Note: the PDK is modified. The flow below ran on IHP SG13G2 with a modified .lib file, in which the cells' delays, pin capacitances and power were randomly rescaled. The results are therefore not those of the original IHP SG13G2. The other PDK files (.lef, .gds, wire RC) are unchanged.

## src/rtl/axil_reg_slave.sv

```systemverilog
// rtl/axil_reg_slave.sv - AXI4-Lite slave register bank with per-register write strobes
//
// Purpose: responder end of an AXI4-Lite bus exposing NUM_RW_REGS 32-bit control
//   registers to fabric logic. Writes commit one edge after both AW and W are held;
//   reads return data one edge after the AR handshake. Any address outside the
//   mapped range answers SLVERR (reads return zero, writes have no effect).
// Optional feature macro: AXIL_REG_SLAVE_RO_EN adds NUM_RO_REGS read-only status
//   words (ro_regs_in) directly after the RW block.
// Ports:
//   aclk, aresetn             clock (rising edge), asynchronous active-low reset
//   s_axil_aw*/w*/b*          write address, write data and write response channels
//   s_axil_ar*/r*             read address and read data channels
//   regs_out                  RW register contents, reg i at [32*i +: 32]
//   wr_pulse                  one-cycle strobe per committed in-range write, bit i = reg i
//   ro_regs_in                status words, word j at [32*j +: 32] (RO_EN build only)
module axil_reg_slave #(
  parameter int          ADDR_WIDTH  = 32,
  parameter int          NUM_RW_REGS = 8,
  parameter int          NUM_RO_REGS = 4,
  parameter logic [31:0] RESET_VAL   = 32'h0
) (
  input  logic                     aclk,
  input  logic                     aresetn,
  input  logic [ADDR_WIDTH-1:0]    s_axil_awaddr,
  input  logic                     s_axil_awvalid,
  output logic                     s_axil_awready,
  input  logic [31:0]              s_axil_wdata,
  input  logic [3:0]               s_axil_wstrb,
  input  logic                     s_axil_wvalid,
  output logic                     s_axil_wready,
  output logic [1:0]               s_axil_bresp,
  output logic                     s_axil_bvalid,
  input  logic                     s_axil_bready,
  input  logic [ADDR_WIDTH-1:0]    s_axil_araddr,
  input  logic                     s_axil_arvalid,
  output logic                     s_axil_arready,
  output logic [31:0]              s_axil_rdata,
  output logic [1:0]               s_axil_rresp,
  output logic                     s_axil_rvalid,
  input  logic                     s_axil_rready,
  output logic [32*NUM_RW_REGS-1:0] regs_out,
  output logic [NUM_RW_REGS-1:0]   wr_pulse
`ifdef AXIL_REG_SLAVE_RO_EN
  ,
  input  logic [32*NUM_RO_REGS-1:0] ro_regs_in
`endif
);

  localparam int              WW     = ADDR_WIDTH - 2;
  localparam logic [WW-1:0]   RW_END = WW'(NUM_RW_REGS);
  localparam logic [1:0]      OKAY   = 2'b00;
  localparam logic [1:0]      SLVERR = 2'b10;

  logic [31:0]            r_regs [NUM_RW_REGS];
  logic                   r_aw_held, r_w_held;
  logic [WW-1:0]          r_aw_word;
  logic [31:0]            r_wdata;
  logic [3:0]             r_wstrb;
  logic                   r_awready, r_wready, r_bvalid;
  logic [1:0]             r_bresp;
  logic [NUM_RW_REGS-1:0] r_wr_pulse;
  logic                   r_arready, r_rvalid;
  logic [31:0]            r_rdata;
  logic [1:0]             r_rresp;

  logic          w_aw_hs, w_w_hs, w_b_hs, w_ar_hs, w_r_hs, w_commit, w_wr_ok;
  logic          w_aw_held_nxt, w_w_held_nxt, w_bvalid_nxt, w_rvalid_nxt;
  logic [WW-1:0] w_rd_word;
  logic [31:0]   w_rd_data;
  logic [1:0]    w_rd_resp;
  logic          w_unused;

  assign w_aw_hs  = s_axil_awvalid & r_awready;
  assign w_w_hs   = s_axil_wvalid & r_wready;
  assign w_b_hs   = r_bvalid & s_axil_bready;
  assign w_ar_hs  = s_axil_arvalid & r_arready;
  assign w_r_hs   = r_rvalid & s_axil_rready;
  // Both halves held since the previous edge: this edge performs the write.
  assign w_commit = r_aw_held & r_w_held;
  // Full word address is compared so high addresses never alias onto a register.
  assign w_wr_ok  = (r_aw_word < RW_END);

  assign w_aw_held_nxt = w_commit ? 1'b0 : (r_aw_held | w_aw_hs);
  assign w_w_held_nxt  = w_commit ? 1'b0 : (r_w_held | w_w_hs);
  assign w_bvalid_nxt  = w_commit ? 1'b1 : (w_b_hs ? 1'b0 : r_bvalid);
  assign w_rvalid_nxt  = w_ar_hs ? 1'b1 : (w_r_hs ? 1'b0 : r_rvalid);

  assign w_rd_word = s_axil_araddr[ADDR_WIDTH-1:2];

  always_comb begin
    w_rd_data = 32'h0;
    w_rd_resp = SLVERR;
    for (int i = 0; i < NUM_RW_REGS; i++) begin
      if (w_rd_word == WW'(i)) begin
        w_rd_data = r_regs[i];
        w_rd_resp = OKAY;
      end
    end
`ifdef AXIL_REG_SLAVE_RO_EN
    for (int j = 0; j < NUM_RO_REGS; j++) begin
      if (w_rd_word == WW'(NUM_RW_REGS + j)) begin
        w_rd_data = ro_regs_in[32*j +: 32];
        w_rd_resp = OKAY;
      end
    end
`endif
  end

`ifdef AXIL_REG_SLAVE_RO_EN
  assign w_unused = ^{s_axil_awaddr[1:0], s_axil_araddr[1:0]};
`else
  assign w_unused = ^{s_axil_awaddr[1:0], s_axil_araddr[1:0], (NUM_RO_REGS > 0)};
`endif

  always_ff @(posedge aclk or negedge aresetn) begin
    if (!aresetn) begin
      for (int i = 0; i < NUM_RW_REGS; i++) r_regs[i] <= RESET_VAL;
      r_aw_held  <= 1'b0;
      r_w_held   <= 1'b0;
      r_aw_word  <= '0;
      r_wdata    <= 32'h0;
      r_wstrb    <= 4'h0;
      r_awready  <= 1'b0;
      r_wready   <= 1'b0;
      r_bvalid   <= 1'b0;
      r_bresp    <= OKAY;
      r_wr_pulse <= '0;
      r_arready  <= 1'b0;
      r_rvalid   <= 1'b0;
      r_rdata    <= 32'h0;
      r_rresp    <= OKAY;
    end else begin
      r_aw_held <= w_aw_held_nxt;
      r_w_held  <= w_w_held_nxt;
      r_bvalid  <= w_bvalid_nxt;
      r_rvalid  <= w_rvalid_nxt;
      // Readies track the next-state flags so a held channel never accepts twice.
      r_awready <= ~w_aw_held_nxt & ~w_bvalid_nxt;
      r_wready  <= ~w_w_held_nxt & ~w_bvalid_nxt;
      r_arready <= ~w_rvalid_nxt;
      if (w_aw_hs) r_aw_word <= s_axil_awaddr[ADDR_WIDTH-1:2];
      if (w_w_hs) begin
        r_wdata <= s_axil_wdata;
        r_wstrb <= s_axil_wstrb;
      end
      if (w_commit) r_bresp <= w_wr_ok ? OKAY : SLVERR;
      for (int i = 0; i < NUM_RW_REGS; i++) begin
        r_wr_pulse[i] <= w_commit && (r_aw_word == WW'(i));
        if (w_commit && (r_aw_word == WW'(i))) begin
          for (int k = 0; k < 4; k++) begin
            if (r_wstrb[k]) r_regs[i][8*k +: 8] <= r_wdata[8*k +: 8];
          end
        end
      end
      // Read data is captured from pre-edge register state, so a same-edge commit
      // is not visible to this read.
      if (w_ar_hs) begin
        r_rdata <= w_rd_data;
        r_rresp <= w_rd_resp;
      end
    end
  end

  always_comb begin
    regs_out = '0;
    for (int i = 0; i < NUM_RW_REGS; i++) regs_out[32*i +: 32] = r_regs[i];
  end

  assign s_axil_awready = r_awready;
  assign s_axil_wready  = r_wready;
  assign s_axil_bvalid  = r_bvalid;
  assign s_axil_bresp   = r_bresp;
  assign s_axil_arready = r_arready;
  assign s_axil_rvalid  = r_rvalid;
  assign s_axil_rdata   = r_rdata;
  assign s_axil_rresp   = r_rresp;
  assign wr_pulse       = r_wr_pulse;

endmodule
```

## config.mk

```make
export PLATFORM = ihp-sg13g2
export DESIGN_NAME = axil_reg_slave
export DESIGN_NICKNAME = d
export VERILOG_FILES = /design/src/rtl/axil_reg_slave.sv
export SDC_FILE = /design/constraint.sdc
export NUM_CORES = 1
export LEC_CHECK = 0
export BUFFER_PORTS_ARGS = -buffer_cell sg13g2_buf_2
export CAP_MARGIN = 20
export CORE_ASPECT_RATIO = 1.25
export CORE_MARGIN = 20
export CORE_UTILIZATION = 55
export CTS_BUF_LIST = sg13g2_buf_2 sg13g2_buf_4 sg13g2_buf_8
export DETAILED_ROUTE_END_ITERATION = 7
export LIB_FILES = /design/modified/sg13g2_stdcell_typ_1p20V_25C.lib
export PLACE_DENSITY = 0.92
export SYNTH_ARGS = -nofsm -noshare
export SYNTH_HDL_FRONTEND = slang
export SYNTH_SLANG_ARGS = --single-unit
```

## constraint.sdc

```tcl
create_clock -name aclk -period 1.85 [get_ports aclk]
set_input_delay 0.37 -clock aclk [delete_from_list [all_inputs] [get_ports aclk]]
set_output_delay 0.37 -clock aclk [all_outputs]
set_load 0.1 [all_outputs]
```

## ihp-sg13g2_excerpts/config.mk

```make
# Excerpt of ihp-sg13g2/config.mk
# The design's config.mk overrides what is set with ?=.
export DONT_USE_CELLS += \
sg13g2_lgcp_1 \
sg13g2_sighold \
sg13g2_slgcp_1 \
sg13g2_dfrbp_2
export CORE_MARGIN ?= 17.5
export PLACE_DENSITY ?= 0.65
export MIN_ROUTING_LAYER    ?= Metal2
export MAX_ROUTING_LAYER    ?= Metal5
```

## ihp-sg13g2_excerpts/tech.lef

```lef
# Excerpt of ihp-sg13g2/lef/sg13g2_tech.lef
LAYER Metal1
  TYPE ROUTING ;
  DIRECTION HORIZONTAL ;
  PITCH 0.42 ;
  WIDTH 0.16 ;
END Metal1
LAYER Metal2
  TYPE ROUTING ;
  DIRECTION VERTICAL ;
  PITCH 0.48 ;
  WIDTH 0.20 ;
END Metal2
LAYER Metal3
  TYPE ROUTING ;
  DIRECTION HORIZONTAL ;
  PITCH 0.42 ;
  WIDTH 0.20 ;
END Metal3
LAYER Metal4
  TYPE ROUTING ;
  DIRECTION VERTICAL ;
  PITCH 0.48 ;
  WIDTH 0.20 ;
END Metal4
LAYER Metal5
  TYPE ROUTING ;
  DIRECTION HORIZONTAL ;
  PITCH 0.42 ;
  WIDTH 0.20 ;
END Metal5
# Excerpt of ihp-sg13g2/lef/sg13g2_stdcell.lef
SITE CoreSite
  CLASS CORE ;
  SIZE 0.48 BY 3.78 ;
END CoreSite
```

## ihp-sg13g2_excerpts/setRC.tcl

```tcl
# Excerpt of ihp-sg13g2/setRC.tcl
# kohm/um and pF/um, for estimates until the routed wires are extracted.
set_layer_rc -layer Metal2 -resistance 2.53519E-03 -capacitance 1.69121E-04
set_layer_rc -layer Metal3 -resistance 1.54329E-03 -capacitance 1.82832E-04
set_layer_rc -layer Metal4 -resistance 6.31424E-04 -capacitance 1.66454E-04
set_layer_rc -layer Metal5 -resistance 6.84051E-04 -capacitance 8.57431E-05
set_wire_rc -signal -resistance 2.07259E-03 -capacitance 1.73072E-04
set_wire_rc -clock -resistance 2.48603E-03 -capacitance 1.44812E-04
```

## ihp-sg13g2_excerpts/modified/cells.lib

```liberty
/* modified .lib (not the original values) */
/* Excerpt of the modified library that the flow read. It holds, for a selection of cell families,
   the type with the most instances after synthesis of the first run. It also covers part of the
   worst setup path after layout of the first run. Delay tables are given for some arcs of that
   path, cut to the rows and columns near its slews and loads. Of an arc's conditions, only those
   that set its delay on the path are kept. Further tables are examples, with their first few index
   points only. Other cells, attributes and tables are omitted. */
/* /design/modified/sg13g2_stdcell_typ_1p20V_25C.lib (modified) */
library (sg13g2_stdcell_typ_1p20V_25C) {
  delay_model : table_lookup;
  capacitive_load_unit (1,pf);
  leakage_power_unit : "1pW";
  time_unit : "1ns";
  voltage_unit : "1V";
  input_threshold_pct_fall : 50;
  input_threshold_pct_rise : 50;
  nom_voltage : 1.2;
  output_threshold_pct_fall : 50;
  output_threshold_pct_rise : 50;
  slew_lower_threshold_pct_fall : 20;
  slew_lower_threshold_pct_rise : 20;
  slew_upper_threshold_pct_fall : 80;
  slew_upper_threshold_pct_rise : 80;
  power_lut_template (POWER_7x7ds1) {
    variable_1 : input_transition_time;
    variable_2 : total_output_net_capacitance;
  }
  lu_table_template (TIMING_DELAY_7x7ds1) {
    variable_1 : input_net_transition;
    variable_2 : total_output_net_capacitance;
  }
  power_lut_template (passive_POWER_7x1ds1) {
    variable_1 : input_transition_time;
  }
  cell (sg13g2_a22oi_1) {
    area : 10.8486;
    cell_leakage_power : 84.7077;
    pin (Y) {
      direction : "output";
      function : "!((A1*A2)+(B1*B2))";
      timing () {
        related_pin : "A1";
        timing_sense : negative_unate;
        timing_type : combinational;
        cell_rise (TIMING_DELAY_7x7ds1) {
          index_1 ("0.0186, 0.0966, 0.174");
          index_2 ("0.001, 0.0234");
          values ( \
            "0.041638, 0.142873", \
            "0.0631616, 0.168519", \
            "0.0759609, 0.189866" \
          );
        }
      }
    }
    pin (A1) {
      direction : "input";
      capacitance : 0.00450023;
    }
    pin (A2) {
      direction : "input";
      capacitance : 0.00448875;
    }
    pin (B1) {
      direction : "input";
      capacitance : 0.00440491;
    }
    pin (B2) {
      direction : "input";
      capacitance : 0.00437232;
    }
  }
  cell (sg13g2_and2_1) {
    area : 9.072;
    cell_leakage_power : 123.849;
    pin (X) {
      direction : "output";
      function : "(A*B)";
    }
    pin (A) {
      direction : "input";
      capacitance : 0.0030765;
    }
    pin (B) {
      direction : "input";
      capacitance : 0.00306871;
    }
  }
  cell (sg13g2_and4_2) {
    area : 16.3296;
    pin (X) {
      direction : "output";
      function : "(A*B*C*D)";
      timing () {
        related_pin : "D";
        timing_sense : positive_unate;
        timing_type : combinational;
        cell_rise (TIMING_DELAY_7x7ds1) {
          index_1 ("0.0966, 0.174, 0.3294");
          index_2 ("0.001, 0.0468");
          values ( \
            "0.153348, 0.230821", \
            "0.170283, 0.24838", \
            "0.197209, 0.277306" \
          );
        }
      }
    }
    pin (A) {
      direction : "input";
      capacitance : 0.00287214;
    }
    pin (B) {
      direction : "input";
      capacitance : 0.00301602;
    }
    pin (C) {
      direction : "input";
      capacitance : 0.00301337;
    }
    pin (D) {
      direction : "input";
      capacitance : 0.00302149;
    }
  }
  cell (sg13g2_buf_1) {
    area : 7.2576;
    cell_leakage_power : 77.2219;
    pin (X) {
      direction : "output";
      function : "A";
    }
    pin (A) {
      direction : "input";
      capacitance : 0.00307821;
    }
  }
  cell (sg13g2_buf_2) {
    area : 9.072;
    pin (X) {
      direction : "output";
      function : "A";
      timing () {
        related_pin : "A";
        timing_sense : positive_unate;
        timing_type : combinational;
        cell_rise (TIMING_DELAY_7x7ds1) {
          index_1 ("0.0186, 0.0966, 0.174");
          index_2 ("0.0468, 0.078");
          values ( \
            "0.157753, 0.212459", \
            "0.205904, 0.26055", \
            "0.238036, 0.292766" \
          );
        }
      }
    }
    pin (A) {
      direction : "input";
      capacitance : 0.00356219;
    }
  }
  cell (sg13g2_dfrbpq_1) {
    area : 48.9888;
    cell_leakage_power : 280.784;
    pin (Q) {
      direction : "output";
      function : "IQ";
      timing () {
        related_pin : "CLK";
        timing_sense : non_unate;
        timing_type : rising_edge;
        cell_fall (TIMING_DELAY_7x7ds1) {
          index_1 ("0.0186, 0.0966");
          index_2 ("0.001, 0.0234");
          values ( \
            "0.166628, 0.225847", \
            "0.207246, 0.266601" \
          );
        }
      }
    }
    pin (CLK) {
      direction : "input";
      capacitance : 0.00282507;
      internal_power () {
        rise_power (passive_POWER_7x1ds1) {
          index_1 ("0.0186, 0.0966");
          values ( \
            "0.0175644, 0.0169502" \
          );
        }
      }
    }
    pin (D) {
      direction : "input";
      capacitance : 0.00144801;
    }
    pin (RESET_B) {
      direction : "input";
      capacitance : 0.00518839;
    }
    ff (IQ,IQN) {
      clear : "RESET_B'";
      clocked_on : "CLK";
      next_state : "D";
    }
  }
  cell (sg13g2_inv_1) {
    area : 5.4432;
    cell_leakage_power : 54.1828;
    pin (Y) {
      direction : "output";
      function : "!(A)";
      timing () {
        related_pin : "A";
        timing_sense : negative_unate;
        timing_type : combinational;
        cell_rise (TIMING_DELAY_7x7ds1) {
          index_1 ("0.0186, 0.0966, 0.174");
          index_2 ("0.001, 0.0234, 0.039");
          values ( \
            "0.0137783, 0.0568809, 0.0858518", \
            "0.0266884, 0.0853439, 0.115469", \
            "0.0331377, 0.10789, 0.141529" \
          );
        }
      }
    }
    pin (A) {
      direction : "input";
      capacitance : 0.00332624;
    }
  }
  cell (sg13g2_mux2_1) {
    area : 18.144;
    cell_leakage_power : 130.56;
    pin (X) {
      direction : "output";
      function : "(!S*A0)+(S*A1)";
      timing () {
        related_pin : "S";
        timing_sense : negative_unate;
        timing_type : combinational;
        when : "(A0 * !A1)";
        cell_fall (TIMING_DELAY_7x7ds1) {
          index_1 ("0.0186, 0.0966, 0.174");
          index_2 ("0.001, 0.0234");
          values ( \
            "0.151082, 0.223106", \
            "0.187471, 0.259417", \
            "0.21066, 0.282477" \
          );
        }
      }
      internal_power () {
        related_pin : "S";
        rise_power (POWER_7x7ds1) {
          index_1 ("0.0186, 0.0966, 0.174");
          index_2 ("0.001, 0.0234, 0.039");
          values ( \
            "0.0111644, 0.0116326, 0.0116664", \
            "0.0110521, 0.0114965, 0.0115683", \
            "0.0110137, 0.011371, 0.0114468" \
          );
        }
      }
    }
    pin (A0) {
      direction : "input";
      capacitance : 0.00308641;
    }
    pin (A1) {
      direction : "input";
      capacitance : 0.00320192;
    }
    pin (S) {
      direction : "input";
      capacitance : 0.00560584;
    }
  }
  cell (sg13g2_nand2_1) {
    area : 7.2576;
    cell_leakage_power : 60.1217;
    pin (Y) {
      direction : "output";
      function : "!(A*B)";
      internal_power () {
        related_pin : "B";
        rise_power (POWER_7x7ds1) {
          index_1 ("0.0186, 0.0966, 0.174");
          index_2 ("0.001, 0.0234, 0.039");
          values ( \
            "0.00270459, 0.00290915, 0.00287493", \
            "0.00249308, 0.00272041, 0.00272762", \
            "0.00265438, 0.00263491, 0.00268636" \
          );
        }
      }
    }
    pin (A) {
      direction : "input";
      capacitance : 0.0041846;
    }
    pin (B) {
      direction : "input";
      capacitance : 0.00431827;
    }
  }
  cell (sg13g2_nand4_1) {
    area : 10.8864;
    pin (Y) {
      direction : "output";
      function : "!(A*B*C*D)";
      timing () {
        related_pin : "C";
        timing_sense : negative_unate;
        timing_type : combinational;
        cell_fall (TIMING_DELAY_7x7ds1) {
          index_1 ("0.0186, 0.0966");
          index_2 ("0.001, 0.0234, 0.039");
          values ( \
            "0.0958195, 0.311108, 0.459341", \
            "0.126856, 0.347393, 0.496131" \
          );
        }
      }
    }
    pin (A) {
      direction : "input";
      capacitance : 0.00416299;
    }
    pin (B) {
      direction : "input";
      capacitance : 0.00436499;
    }
    pin (C) {
      direction : "input";
      capacitance : 0.00439215;
    }
    pin (D) {
      direction : "input";
      capacitance : 0.00434904;
    }
  }
  cell (sg13g2_nor2_1) {
    area : 7.2576;
    cell_leakage_power : 52.2418;
    pin (Y) {
      direction : "output";
      function : "!(A+B)";
      timing () {
        related_pin : "A";
        timing_sense : negative_unate;
        timing_type : combinational;
        cell_rise (TIMING_DELAY_7x7ds1) {
          index_1 ("0.0186, 0.0966, 0.174");
          index_2 ("0.001, 0.0234");
          values ( \
            "0.0465622, 0.191938", \
            "0.0728278, 0.226484", \
            "0.0870995, 0.256628" \
          );
        }
      }
    }
    pin (A) {
      direction : "input";
      capacitance : 0.00310149;
    }
    pin (B) {
      direction : "input";
      capacitance : 0.00297744;
    }
  }
  cell (sg13g2_o21ai_1) {
    area : 9.072;
    cell_leakage_power : 81.0496;
    pin (Y) {
      direction : "output";
      function : "!((A1+A2)*B1)";
      timing () {
        related_pin : "A1";
        timing_sense : negative_unate;
        timing_type : combinational;
        cell_rise (TIMING_DELAY_7x7ds1) {
          index_1 ("0.0186, 0.0966");
          index_2 ("0.001, 0.0234, 0.039");
          values ( \
            "0.0481259, 0.161011, 0.238308", \
            "0.0686508, 0.184343, 0.261844" \
          );
        }
      }
    }
    pin (A1) {
      direction : "input";
      capacitance : 0.00424815;
    }
    pin (A2) {
      direction : "input";
      capacitance : 0.00420916;
    }
    pin (B1) {
      direction : "input";
      capacitance : 0.00404413;
    }
  }
  cell (sg13g2_or4_1) {
    area : 14.5152;
    cell_leakage_power : 69.501;
    pin (X) {
      direction : "output";
      function : "(A+B+C+D)";
      timing () {
        related_pin : "A";
        timing_sense : positive_unate;
        timing_type : combinational;
        cell_rise (TIMING_DELAY_7x7ds1) {
          index_1 ("0.0186, 0.0966");
          index_2 ("0.001, 0.0234");
          values ( \
            "0.068901, 0.139935", \
            "0.112843, 0.18372" \
          );
        }
      }
    }
    pin (A) {
      direction : "input";
      capacitance : 0.00253609;
    }
    pin (B) {
      direction : "input";
      capacitance : 0.00244721;
    }
    pin (C) {
      direction : "input";
      capacitance : 0.0024151;
    }
    pin (D) {
      direction : "input";
      capacitance : 0.00233464;
    }
  }
  cell (sg13g2_tielo) {
    area : 7.2576;
    cell_leakage_power : 47.4354;
    pin (L_LO) {
      direction : "output";
      function : "0";
    }
  }
}
```

# results with the modified .lib
Word-level counts from Yosys, hierarchy flattened
Index checks and enable logic that the tools add are counted.
Widths: inputs -> output; s select.
{"block": "op_classes", "bitwise_logic": 14, "reduce_logical": 42, "n_eq_ne": 14, "muxes": 23, "order_cmp": 1}
{"op": "$mux 32", "n": 8}
{"op": "$eq 30x3->1 const B", "n": 8}
{"op": "$eq 30x2->1 const B", "n": 4}
{"op": "$reduce_and 2->1", "n": 32}
{"op": "$eq 30x1->1 const B", "n": 2}
{"op": "$logic_not 30->1", "n": 2}
{"op": "$lt 30x4->1 const B", "n": 1}
{"op": "$mux 2", "n": 9}
{"op": "$and 1x1->1", "n": 8}
{"op": "$logic_and 1x1->1", "n": 8}
{"op": "$mux 1", "n": 6}
{"op": "$not 1->1", "n": 4}
{"op": "$or 1x1->1", "n": 2}
{"block": "totals", "inputBits": 107, "elab_cells": 140, "regBits": 373}

Depth between registers and ports, before layout
Gate-level depths: netlist of the first run.
{"block": "depth", "ltp_word": 9, "ltp_mapped": 8, "mapped_depth_nobuf": 5}

Least setup slack after synthesis of the first run
Ideal clock, no wire load.
{"block": "synth_path", "path_kind": "flip-flop to flip-flop", "start": "register r_arready (netlist: s_axil_arready)", "end": "register r_rdata[11] (netlist: s_axil_rdata[11])", "setup_time_ns": 0.133, "setup_slack_ns": 0.131, "arrival_time_ns": 1.586, "t_required_ns": 1.717, "stages_incl_launch_ff": 7, "synth_period_minus_slack_ns": 1.719, "path_cell_list": "dfrbpq_1 nand2_1 buf_1 nor4_2 buf_2 a22oi_1 nand2_1"}
{"block": "synth_between", "elab_chain_cells": 1}
{"item": "start, declared", "line": "62", "source": "logic r_arready, r_rvalid;"}
{"item": "start signal, assigned", "line": "140", "source": "r_arready <= ~w_rvalid_nxt;"}
{"item": "$and 1x1->1", "line": "76", "source": "assign w_ar_hs = s_axil_arvalid & r_arready;"}
{"item": "end signal, assigned", "line": "158", "source": "r_rdata <= w_rd_data;"}
{"item": "end, declared", "line": "63", "source": "logic [31:0] r_rdata;"}
No other way between the ends.
A chain may end at the register's enable or synchronous reset.

Worst setup path in the final report of the first run
{"block": "layout_path", "start": "register r_aw_word[6]", "end": "register r_regs (netlist bit regs_out[102])"}
{"block": "layout_between", "elab_chain_cells": 3}
{"item": "start, declared", "line": "56", "source": "logic [WW-1:0] r_aw_word;"}
{"item": "start signal, assigned", "line": "141", "source": "if (w_aw_hs) r_aw_word <= s_axil_awaddr[ADDR_WIDTH-1:2];"}
{"item": "$eq 30x2->1", "line": "149", "source": "if (w_commit && (r_aw_word == WW'(i))) begin"}
{"item": "$logic_and 1x1->1", "line": "149"}
{"item": "$reduce_and 2->1 (no source line)"}
{"item": "end signal, assigned by index", "line": "151", "source": "if (r_wstrb[k]) r_regs[i][8*k +: 8] <= r_wdata[8*k +: 8];"}
{"item": "end, declared", "line": "54", "source": "logic [31:0] r_regs [NUM_RW_REGS];"}
No other way between the ends.

The excerpt's cells in the synthesized netlist of the first run
{"cell": "dfrbpq_1", "n": 371, "area_um2": 18174.8}
{"cell": "mux2_1", "n": 339, "area_um2": 6150.8}
{"cell": "nand2_1", "n": 74, "area_um2": 537.1}
{"cell": "buf_1", "n": 67, "area_um2": 486.3}
{"cell": "nor2_1", "n": 45, "area_um2": 326.6}
{"cell": "a22oi_1", "n": 38, "area_um2": 412.2}
{"cell": "o21ai_1", "n": 31, "area_um2": 281.2}
{"cell": "buf_2", "n": 22, "area_um2": 199.6}
{"cell": "and2_1", "n": 18, "area_um2": 163.3}
{"cell": "nand4_1", "n": 14, "area_um2": 152.4}
{"cell": "inv_1", "n": 14, "area_um2": 76.2}
{"cell": "or4_1", "n": 2, "area_um2": 29.0}
{"cell": "tielo", "n": 1, "area_um2": 7.3}
{"cell": "other types (15)", "n": 145, "area_um2": 2694.4}
{"cell": "total", "n": 1181, "area_um2": 29691.2}

Worst setup path after layout of the first run, arc by arc
Extracted parasitics: loads include the wires, and delays are computed at the effective capacitance, not at the whole load.
{"block": "layout_path_start", "path_kind": "flip-flop to flip-flop", "launch_clk_at_ns": 0.4234}
{"cell": "dfrbpq_1", "arc": "CLK->Q", "edges": "rise->fall", "wire_delay_in_ns": 0.0000, "in_slew_ns": 0.0436, "fanout": 2, "load_pF": 0.0144, "cell_delay_ns": 0.2150}
{"cell": "nor4_2", "arc": "B->Y", "edges": "fall->rise", "wire_delay_in_ns": 0.0001, "in_slew_ns": 0.0564, "fanout": 1, "load_pF": 0.0126, "cell_delay_ns": 0.2088}
{"cell": "and4_2", "arc": "D->X", "edges": "rise->rise", "wire_delay_in_ns": 0.0002, "in_slew_ns": 0.1812, "fanout": 5, "load_pF": 0.0378, "cell_delay_ns": 0.2336}
{"cell": "nand4_1", "arc": "C->Y", "edges": "rise->fall", "wire_delay_in_ns": 0.0012, "in_slew_ns": 0.0884, "fanout": 1, "load_pF": 0.0055, "cell_delay_ns": 0.1679}
{"cell": "buf_4", "arc": "A->X", "edges": "fall->fall", "wire_delay_in_ns": 0.0000, "in_slew_ns": 0.1460, "fanout": 8, "load_pF": 0.0643, "cell_delay_ns": 0.2005}
{"cell": "nor2_1", "arc": "A->Y", "edges": "fall->rise", "wire_delay_in_ns": 0.0016, "in_slew_ns": 0.0822, "fanout": 2, "load_pF": 0.0107, "cell_delay_ns": 0.1337}
{"cell": "buf_2", "arc": "A->X", "edges": "rise->rise", "wire_delay_in_ns": 0.0001, "in_slew_ns": 0.1401, "fanout": 4, "load_pF": 0.0517, "cell_delay_ns": 0.2319}
{"cell": "mux2_1", "arc": "S->X", "edges": "rise->fall", "wire_delay_in_ns": 0.0008, "in_slew_ns": 0.1407, "fanout": 1, "load_pF": 0.0054, "cell_delay_ns": 0.2147}
{"block": "layout_path_end", "arrival_time_ns": 2.0336, "t_required_ns": 2.1489, "setup_slack_ns": 0.1153}

# results with the modified .lib
==> metrics.cfg, run 1 <==
[run_status]
outcome=finished, final reports clean

[final_layout]
nets=1863
final_area_sq_um=36200
layout_common_cells=435 x buf_2, 371 x dfrbpq_1, 339 x mux2_1, 139 x buf_1, 95 x buf_8
utilization_pct=68.0
drive_gt1_share_pct=32.3
areaGrowthSynthToFinish_pct=22.0
final_common_cell=buf_2
n_antenna_cell=0

[setup_path]
reg2reg_depth=7
worstSetupEndpointType=flop
cp_max_fo=8
path_delay_family=simple AND/OR/NAND/NOR gates
cp-start-kind=flop
crit_buf_inv=2
path_cells=nor4_2 -> and4_2 -> nand4_1 -> buf_4 -> nor2_1 -> buf_2 -> mux2_1
critical_path.slowest_cell=and4_2
crit_path_max_incr_delay_ns=0.23
critPathKind=flop to flop
worst-path-stages=7
crit_arrival_ns=2.03
required_ns=2.15

[timing]
fin_skew_ns=0.0170
fmax_mhz=576
fanout_violations=0
rsz0062_at_grt=false
fin_crit_ns=1.73
hold_ws_ns=0.153
fin_crit_sh_pct=93.8
tightest_slew_ns=0.545
finalMaxSlewViolations=0
setup_viol=0
hold_viol=0
finalWorstSetupSlack_ns=0.115
slew_headroom_pct=78.3

[placement]
dp_slack_ns=-0.0703
hpwl_mm=60.2
place_area_sq_um=34800
routabilityCongestion=0.616
portBuffers=405

[hold_path]
hold_class=input pin to flop
hold_path_depth=2

[logic_synthesis]
synth_comb_area_leader=multiplexers
yosys-mux-area-fraction_pct=25.5
avgSynthCellArea_sq_um=25.1
seq_area_frac_synth_pct=61.2
yosysWarnings=1
synth_xor_area_share_pct=0
synth.distinct_cells=28
ys_ff_latch=371
synth_compound_area_share_pct=3.63
synth_flop_cell=dfrbpq_1
syn_inst=1181
mappedNetlistArea_sq_um=29700
synth-simple-area-share_pct=5.79

[floorplanning]
die-width_microns=248
dieArea_sq_um=74300
die_y_microns=300
core_sq_um=53300
num_rows=68
n_tap_cell=0
initial_utilization_pct=55.7
num_io_pins=412

[cts]
cts_hold_buf=0
cts_tree=built
root_buffer=buf_8
post-cts-setup-buffer-count=0
htree_levels=3
clkSinkCount=371
numCtsBuffers=56
clk_pin_slew_worst_paths_ns=0.05
clk_latency_ns=0.44
clk_path_buf_depth=3

[grt]
grt_max_degree=9
grt-ovfl-total=0
antenna_found_initial=0
grt_util_all_layers_pct=13.2
grt_pass1_vias=12300
grt_pass1_wl_mm=109

[route]
routed_wl_mm=77.1
drt-vias-per-instance=6.89
drcViolationCount=0
ant_nets=0
first_pass_iters=5
drt-initial-drc-count=861
vias=12100
post_drt_wl_per_cell_microns=43.9

[power]
power.density_nw_per_um2=750
power.leakage_nw=1030
vdd_ir_drop_max_uv=11500

[job]
drv_cap=0

[stage by stage]
step	cells	power (W)	TNS (ns)
3_3_place_gp	1698	0.0218	-0.428
3_5_place_dp	1698	0.0219	-0.506
4_1_cts	1756	0.0271	0
5_1_grt	1756	0.0276	0
6_report	1756	0.0272	0
2_1_floorplan	1182	0.0210	0
[per-layer routing]
metal	up-vias	routed length, microns	part of all wire (%)	global-route usage (%)
Metal1	5732	-	-	-
Metal3	415	34300	44	20.8
Metal4	2	3540	4.6	0.706
Metal2	5947	39300	51	32.8
Metal5	-	5	0.0065	0.00930
[logic make-up (layout without fill, tap and decap cells)]
group,count (synthesis),in the layout
DFF,371,371
and+or+nand+nor,198,198
buffers and inverters,130,704
muxes,376,376
other,1,2
AOI/OAI and AO/OA,105,105
[synthesized netlist by cell type (2+ instances only)]
cell / number / area share [%]
a21o_1: 2 / 0.086
a21oi_1: 25 / 0.76
a221oi_1: 9 / 0.44
a22oi_1: 38 / 1.4
and2_1: 18 / 0.55
and3_1: 2 / 0.086
buf_1: 67 / 1.6
buf_2: 22 / 0.67
buf_4: 27 / 1.3
dfrbpq_1: 371 / 61
inv_1: 14 / 0.26
mux2_1: 339 / 21
mux4_1: 37 / 4.7
nand2_1: 74 / 1.8
nand2b_1: 3 / 0.092
nand3_1: 3 / 0.092
nand4_1: 14 / 0.51
nor2_1: 45 / 1.1
nor2b_1: 12 / 0.37
nor3_1: 8 / 0.24
nor4_1: 9 / 0.33
nor4_2: 5 / 0.37
o21ai_1: 31 / 0.95
or4_1: 2 / 0.098
[area by class of cell]
| type | count | area (sq um) |
|---|---|---|
| flip-flops and latches | 371 | 18200 |
| fillers | 2177 | 17100 |
| multi-input cells | 679 | 10400 |
| repair buffers | 632 | 6200 |
| clock buffers | 57 | 1340 |
| inverters | 14 | 76.2 |
| tie cells | 2 | 14.5 |
| clock inverters | 1 | 10.9 |
[final timing paths]
check                                 start              end  slack [ns]
setup / recovery               r_aw_word[6]    regs_out[102]        0.12
hold / removal             s_axil_wdata[22]      r_wdata[22]        0.15
setup reg to reg               r_aw_word[6]    regs_out[102]        0.12
hold reg to reg             s_axil_rresp[1]  s_axil_rresp[1]        0.30
max in group asynchronous           aresetn    regs_out[117]        0.88
min in group asynchronous           aresetn    regs_out[234]        0.33
[registers in the layout, summed over array words and instances (netlist names), 4 cells and up]
register,flops
r_aw_word,30
r_wdata,32
r_wstrb,4
regs_out,256
s_axil_rdata,32
wr_pulse,8
[power by group]
group	switching [W]	internal, W
logic	0.00123	0.00116
registers	0.000471	0.0189
clock network	0.00210	0.00333
[worst reg2reg max path, stage delays in order (launching register included)]
cell and delay (ns):
dfrbpq_1 0.21, nor4_2 0.21, and4_2 0.23, nand4_1 0.17, buf_4 0.20, nor2_1 0.14
buf_2 0.23, mux2_1 0.22
[timing repair]
action	CTS	global route
pin swaps	0	0
hold endpoints to repair	0	0
gates resized for setup	3	10
endpoints found under the setup margin	7	86
cloned	0	0
Note: power is estimated with default switching activity, not from simulation.
==> inputs of run 2 (changes only) <==
--- a/config.mk
+++ b/config.mk
@@ -5,11 +5,12 @@
 export SDC_FILE = /design/constraint.sdc
 export NUM_CORES = 1
 export LEC_CHECK = 0
+export ABC_AREA = 1
 export BUFFER_PORTS_ARGS = -buffer_cell sg13g2_buf_2
 export CAP_MARGIN = 20
 export CORE_ASPECT_RATIO = 1.25
 export CORE_MARGIN = 20
-export CORE_UTILIZATION = 55
+export CORE_UTILIZATION = 56
 export CTS_BUF_LIST = sg13g2_buf_2 sg13g2_buf_4 sg13g2_buf_8
 export DETAILED_ROUTE_END_ITERATION = 7
 export LIB_FILES = /design/modified/sg13g2_stdcell_typ_1p20V_25C.lib
# results with the modified .lib
==> metrics.cfg, run 2 <==
[run_status]
outcome=finished, final reports clean

[final_layout]
fillCellCount=2522  ; +16%
final_common_cell=a21oi_1
largest_reg_flops=256  ; unchanged
final_area_sq_um=38500  ; +6.2%
layout_common_cells=490 x a21oi_1, 468 x buf_2, 371 x dfrbpq_1, 256 x nor2_1, 197 x buf_1
n_antenna_cell=0  ; unchanged
nets=2619  ; +41%
drive_gt1_share_pct=24.9  ; -7.4 points
areaGrowthSynthToFinish_pct=19.5

[placement]
hpwl_mm=75.0  ; +25%
portBuffers=405  ; unchanged
routabilityCongestion=0.588  ; -4.5%
place_area_sq_um=37100  ; +6.6%

[timing]
rsz0062_at_grt=false
finalMaxSlewViolations=0  ; unchanged
fmax_mhz=572  ; -0.80%
fin_crit_sh_pct=94.5  ; +0.75 points
tightest_slew_ns=0.424  ; -0.121 ns
setup_tns_ns=0  ; unchanged
hold_viol=0  ; unchanged
fanout_violations=0  ; unchanged
setup_viol=0  ; unchanged
fin_crit_ns=1.75  ; +0.0139 ns
slew_headroom_pct=83.1  ; +4.8 points
fin_skew_ns=0.0231  ; +0.00614 ns

[floorplanning]
dieArea_sq_um=78400  ; +5.5%
core_sq_um=56600  ; +6.3%
die_y_microns=308  ; +2.8%
num_io_pins=412  ; unchanged
num_rows=70  ; +2.9%
die-width_microns=254  ; +2.7%
n_tap_cell=0  ; unchanged
initial_utilization_pct=56.8  ; +1.1 points

[hold_path]
hold_class=input pin to flop

[logic_synthesis]
seq_area_frac_synth_pct=56.4  ; -4.8 points
synth_top_area_share_pct=56.4  ; -4.8 points
synth_comb_area_leader=simple AND/OR/NAND/NOR gates
synth_flop_cell=dfrbpq_1
syn_inst=1883  ; +59%
netlist_top_cells_count=490 x a21oi_1, 371 x dfrbpq_1, 256 x nor2_1, 190 x inv_1, 168 x and3_1
yosysWarnings=1  ; unchanged
yosysMostFrequentCell=a21oi_1
yosys-mux-area-fraction_pct=1.58  ; -24 points
synth-simple-area-share_pct=16.9  ; +11 points
avgSynthCellArea_sq_um=17.1  ; -32%
synthTopCellsByArea=dfrbpq_1 56%, a21oi_1 14%, and3_1 6.6%
synth_top_area_cell=dfrbpq_1
synth_compound_area_share_pct=16.3  ; +13 points
mappedNetlistArea_sq_um=32200  ; +8.4%
ys_ff_latch=371  ; unchanged
synth.distinct_cells=28  ; unchanged
synth_xor_area_share_pct=0  ; unchanged

[job]
drv_cap=0  ; unchanged

[power]
power.density_nw_per_um2=742  ; -1.0%
totalPowerFinal_w=0.0286  ; +5.1%
power.leakage_nw=1080  ; +5.1%
vdd_ir_drop_max_uv=9360  ; -19%

[cts]
htree_levels=3  ; unchanged
clk_pin_slew_worst_paths_ns=0.04  ; about the same
numCtsBuffers=56  ; unchanged
root_buffer=buf_8
clk_path_buf_depth=3  ; unchanged
clk_latency_ns=0.45  ; about the same
cts_tree=built
clkSinkCount=371  ; unchanged

[route]
post_drt_wl_per_cell_microns=37.9  ; -14%
vias=17300  ; +43%
first_pass_iters=5  ; unchanged
drt-vias-per-instance=6.90  ; +0.11%
routed_wl_mm=95.2  ; +23%
drt-initial-drc-count=1496  ; +74%
drcViolationCount=0  ; unchanged
ant_nets=0  ; unchanged

[setup_path]
cp_max_fo=8  ; unchanged
critical_path.slowest_cell=buf_1
critPathKind=flop to flop
path_cells=nor2_1 -> inv_1 -> nor3_2 -> and3_1 -> nand2_2 -> nor2_2 -> and2_1 -> inv_2 -> nor2_1 -> buf_1 -> a21oi_1
crit_arrival_ns=2.05  ; +0.02 ns
worstSetupEndpointType=flop
cp_common_cell=nor2_1
required_ns=2.15  ; about the same
crit_path_max_incr_delay_ns=0.31  ; +0.08 ns
cp-start-kind=flop

[grt]
grt_pass1_wl_mm=137  ; +25%
grt_max_degree=9  ; unchanged
grt_util_all_layers_pct=15.5  ; +2.3 points
antenna_found_initial=0  ; unchanged
grt-ovfl-total=0  ; unchanged
grt_pass1_vias=16400  ; +33%

-- run 2: changes by cell type in the layout (fill, tap and decap cells not counted), moves of 26 or more --
cell / previous run / this run
and3_1: 2 / 168
mux2_1: 339 / 28
nor2b_1: 12 / 47
mux4_1: 37 / 0
buf_2: 435 / 468
inv_1: 14 / 190
buf_1: 139 / 197
a22oi_1: 38 / 1
nor2_1: 40 / 256
nor2_2: 5 / 31
a21oi_1: 25 / 490
nand2_1: 74 / 4
o21ai_1: 31 / 65
-- run 2: final cells by class --
| type | count | area [sq um] | area share [%] |
|---|---|---|---|
| Sequential cell | 371 | 18200 | 47.2 |
| Multi-Input combinational cell | 1169 | 11200 | 29.1 |
| Timing Repair Buffer | 707 | 6590 | 17.1 |
| Clock buffer | 57 | 1340 | 3.49 |
| Inverter | 205 | 1150 | 2.99 |
| Tie cell | 2 | 14.5 | 0.0377 |
| Clock inverter | 1 | 10.9 | 0.0283 |
-- run 2: routing by layer --
metal	up-vias	part of all wire (%)	global-route usage [%]	wire length [microns]
Metal1	7884	-	-	-
Metal2	8207	47	39.1	44900
Metal3	1196	42	22.5	39600
Metal4	35	11	2.77	10500
Metal5	-	0.19	0	184
-- run 2: worst max-delay path, delay by kind of cell, from the launching register on --
kind / cells / cell delay [ns]
AOI/OAI and AO/OA: 1 / 0.11
buffers and inverters: 3 / 0.46
DFF: 1 / 0.20
and+or+nand+nor: 7 / 0.84
-- run 2: worst paths after layout --
path,startpoint,to,slack (ns),cells past startpoint
worst max-delay path,r_aw_word[23],regs_out[128],0.10,11
worst min-delay path,s_axil_bready,s_axil_bvalid,0.1,2
worst max register to register,r_aw_word[23],regs_out[128],0.10,11
worst min register to register,r_wdata[1],r_wdata[1],0.29,2
max in group asynchronous,aresetn,regs_out[107],0.75,4
min in group asynchronous,aresetn,r_wdata[21],0.41,1
-- run 2: cell families after synthesis --
kind of cell,Yosys count
other,1
AOI/OAI and AO/OA,570
and+or+nand+nor,571
muxes,28
DFF,371
buffers and inverters,342
-- run 2: what timing repair did --
action                     CTS  global route
hold buffers                 0             0
resized for setup            0             3
setup endpoints to repair    0             9
setup buffers                0             0
-- run 2: report_power, final --
group          switching (W)  internal [W]  total (W)
Sequential          0.000371        0.0189     0.0192
Combinational        0.00269       0.00118    0.00387
Clock                0.00214       0.00333    0.00547
-- run 2: per-stage QoR --
stage	cells	utilization (%)	setup slack [ns]	hold slack (ns)
2_1_floorplan	1884	-	0.341	0.259
3_3_place_gp	2454	65.5	0.0784	0.268
3_5_place_dp	2454	65.5	0.0624	0.277
4_1_cts	2512	67.9	0.0715	0.0700
5_1_grt	2512	67.9	0.000136	0.0466
6_report	2512	67.9	0.101	0.0981
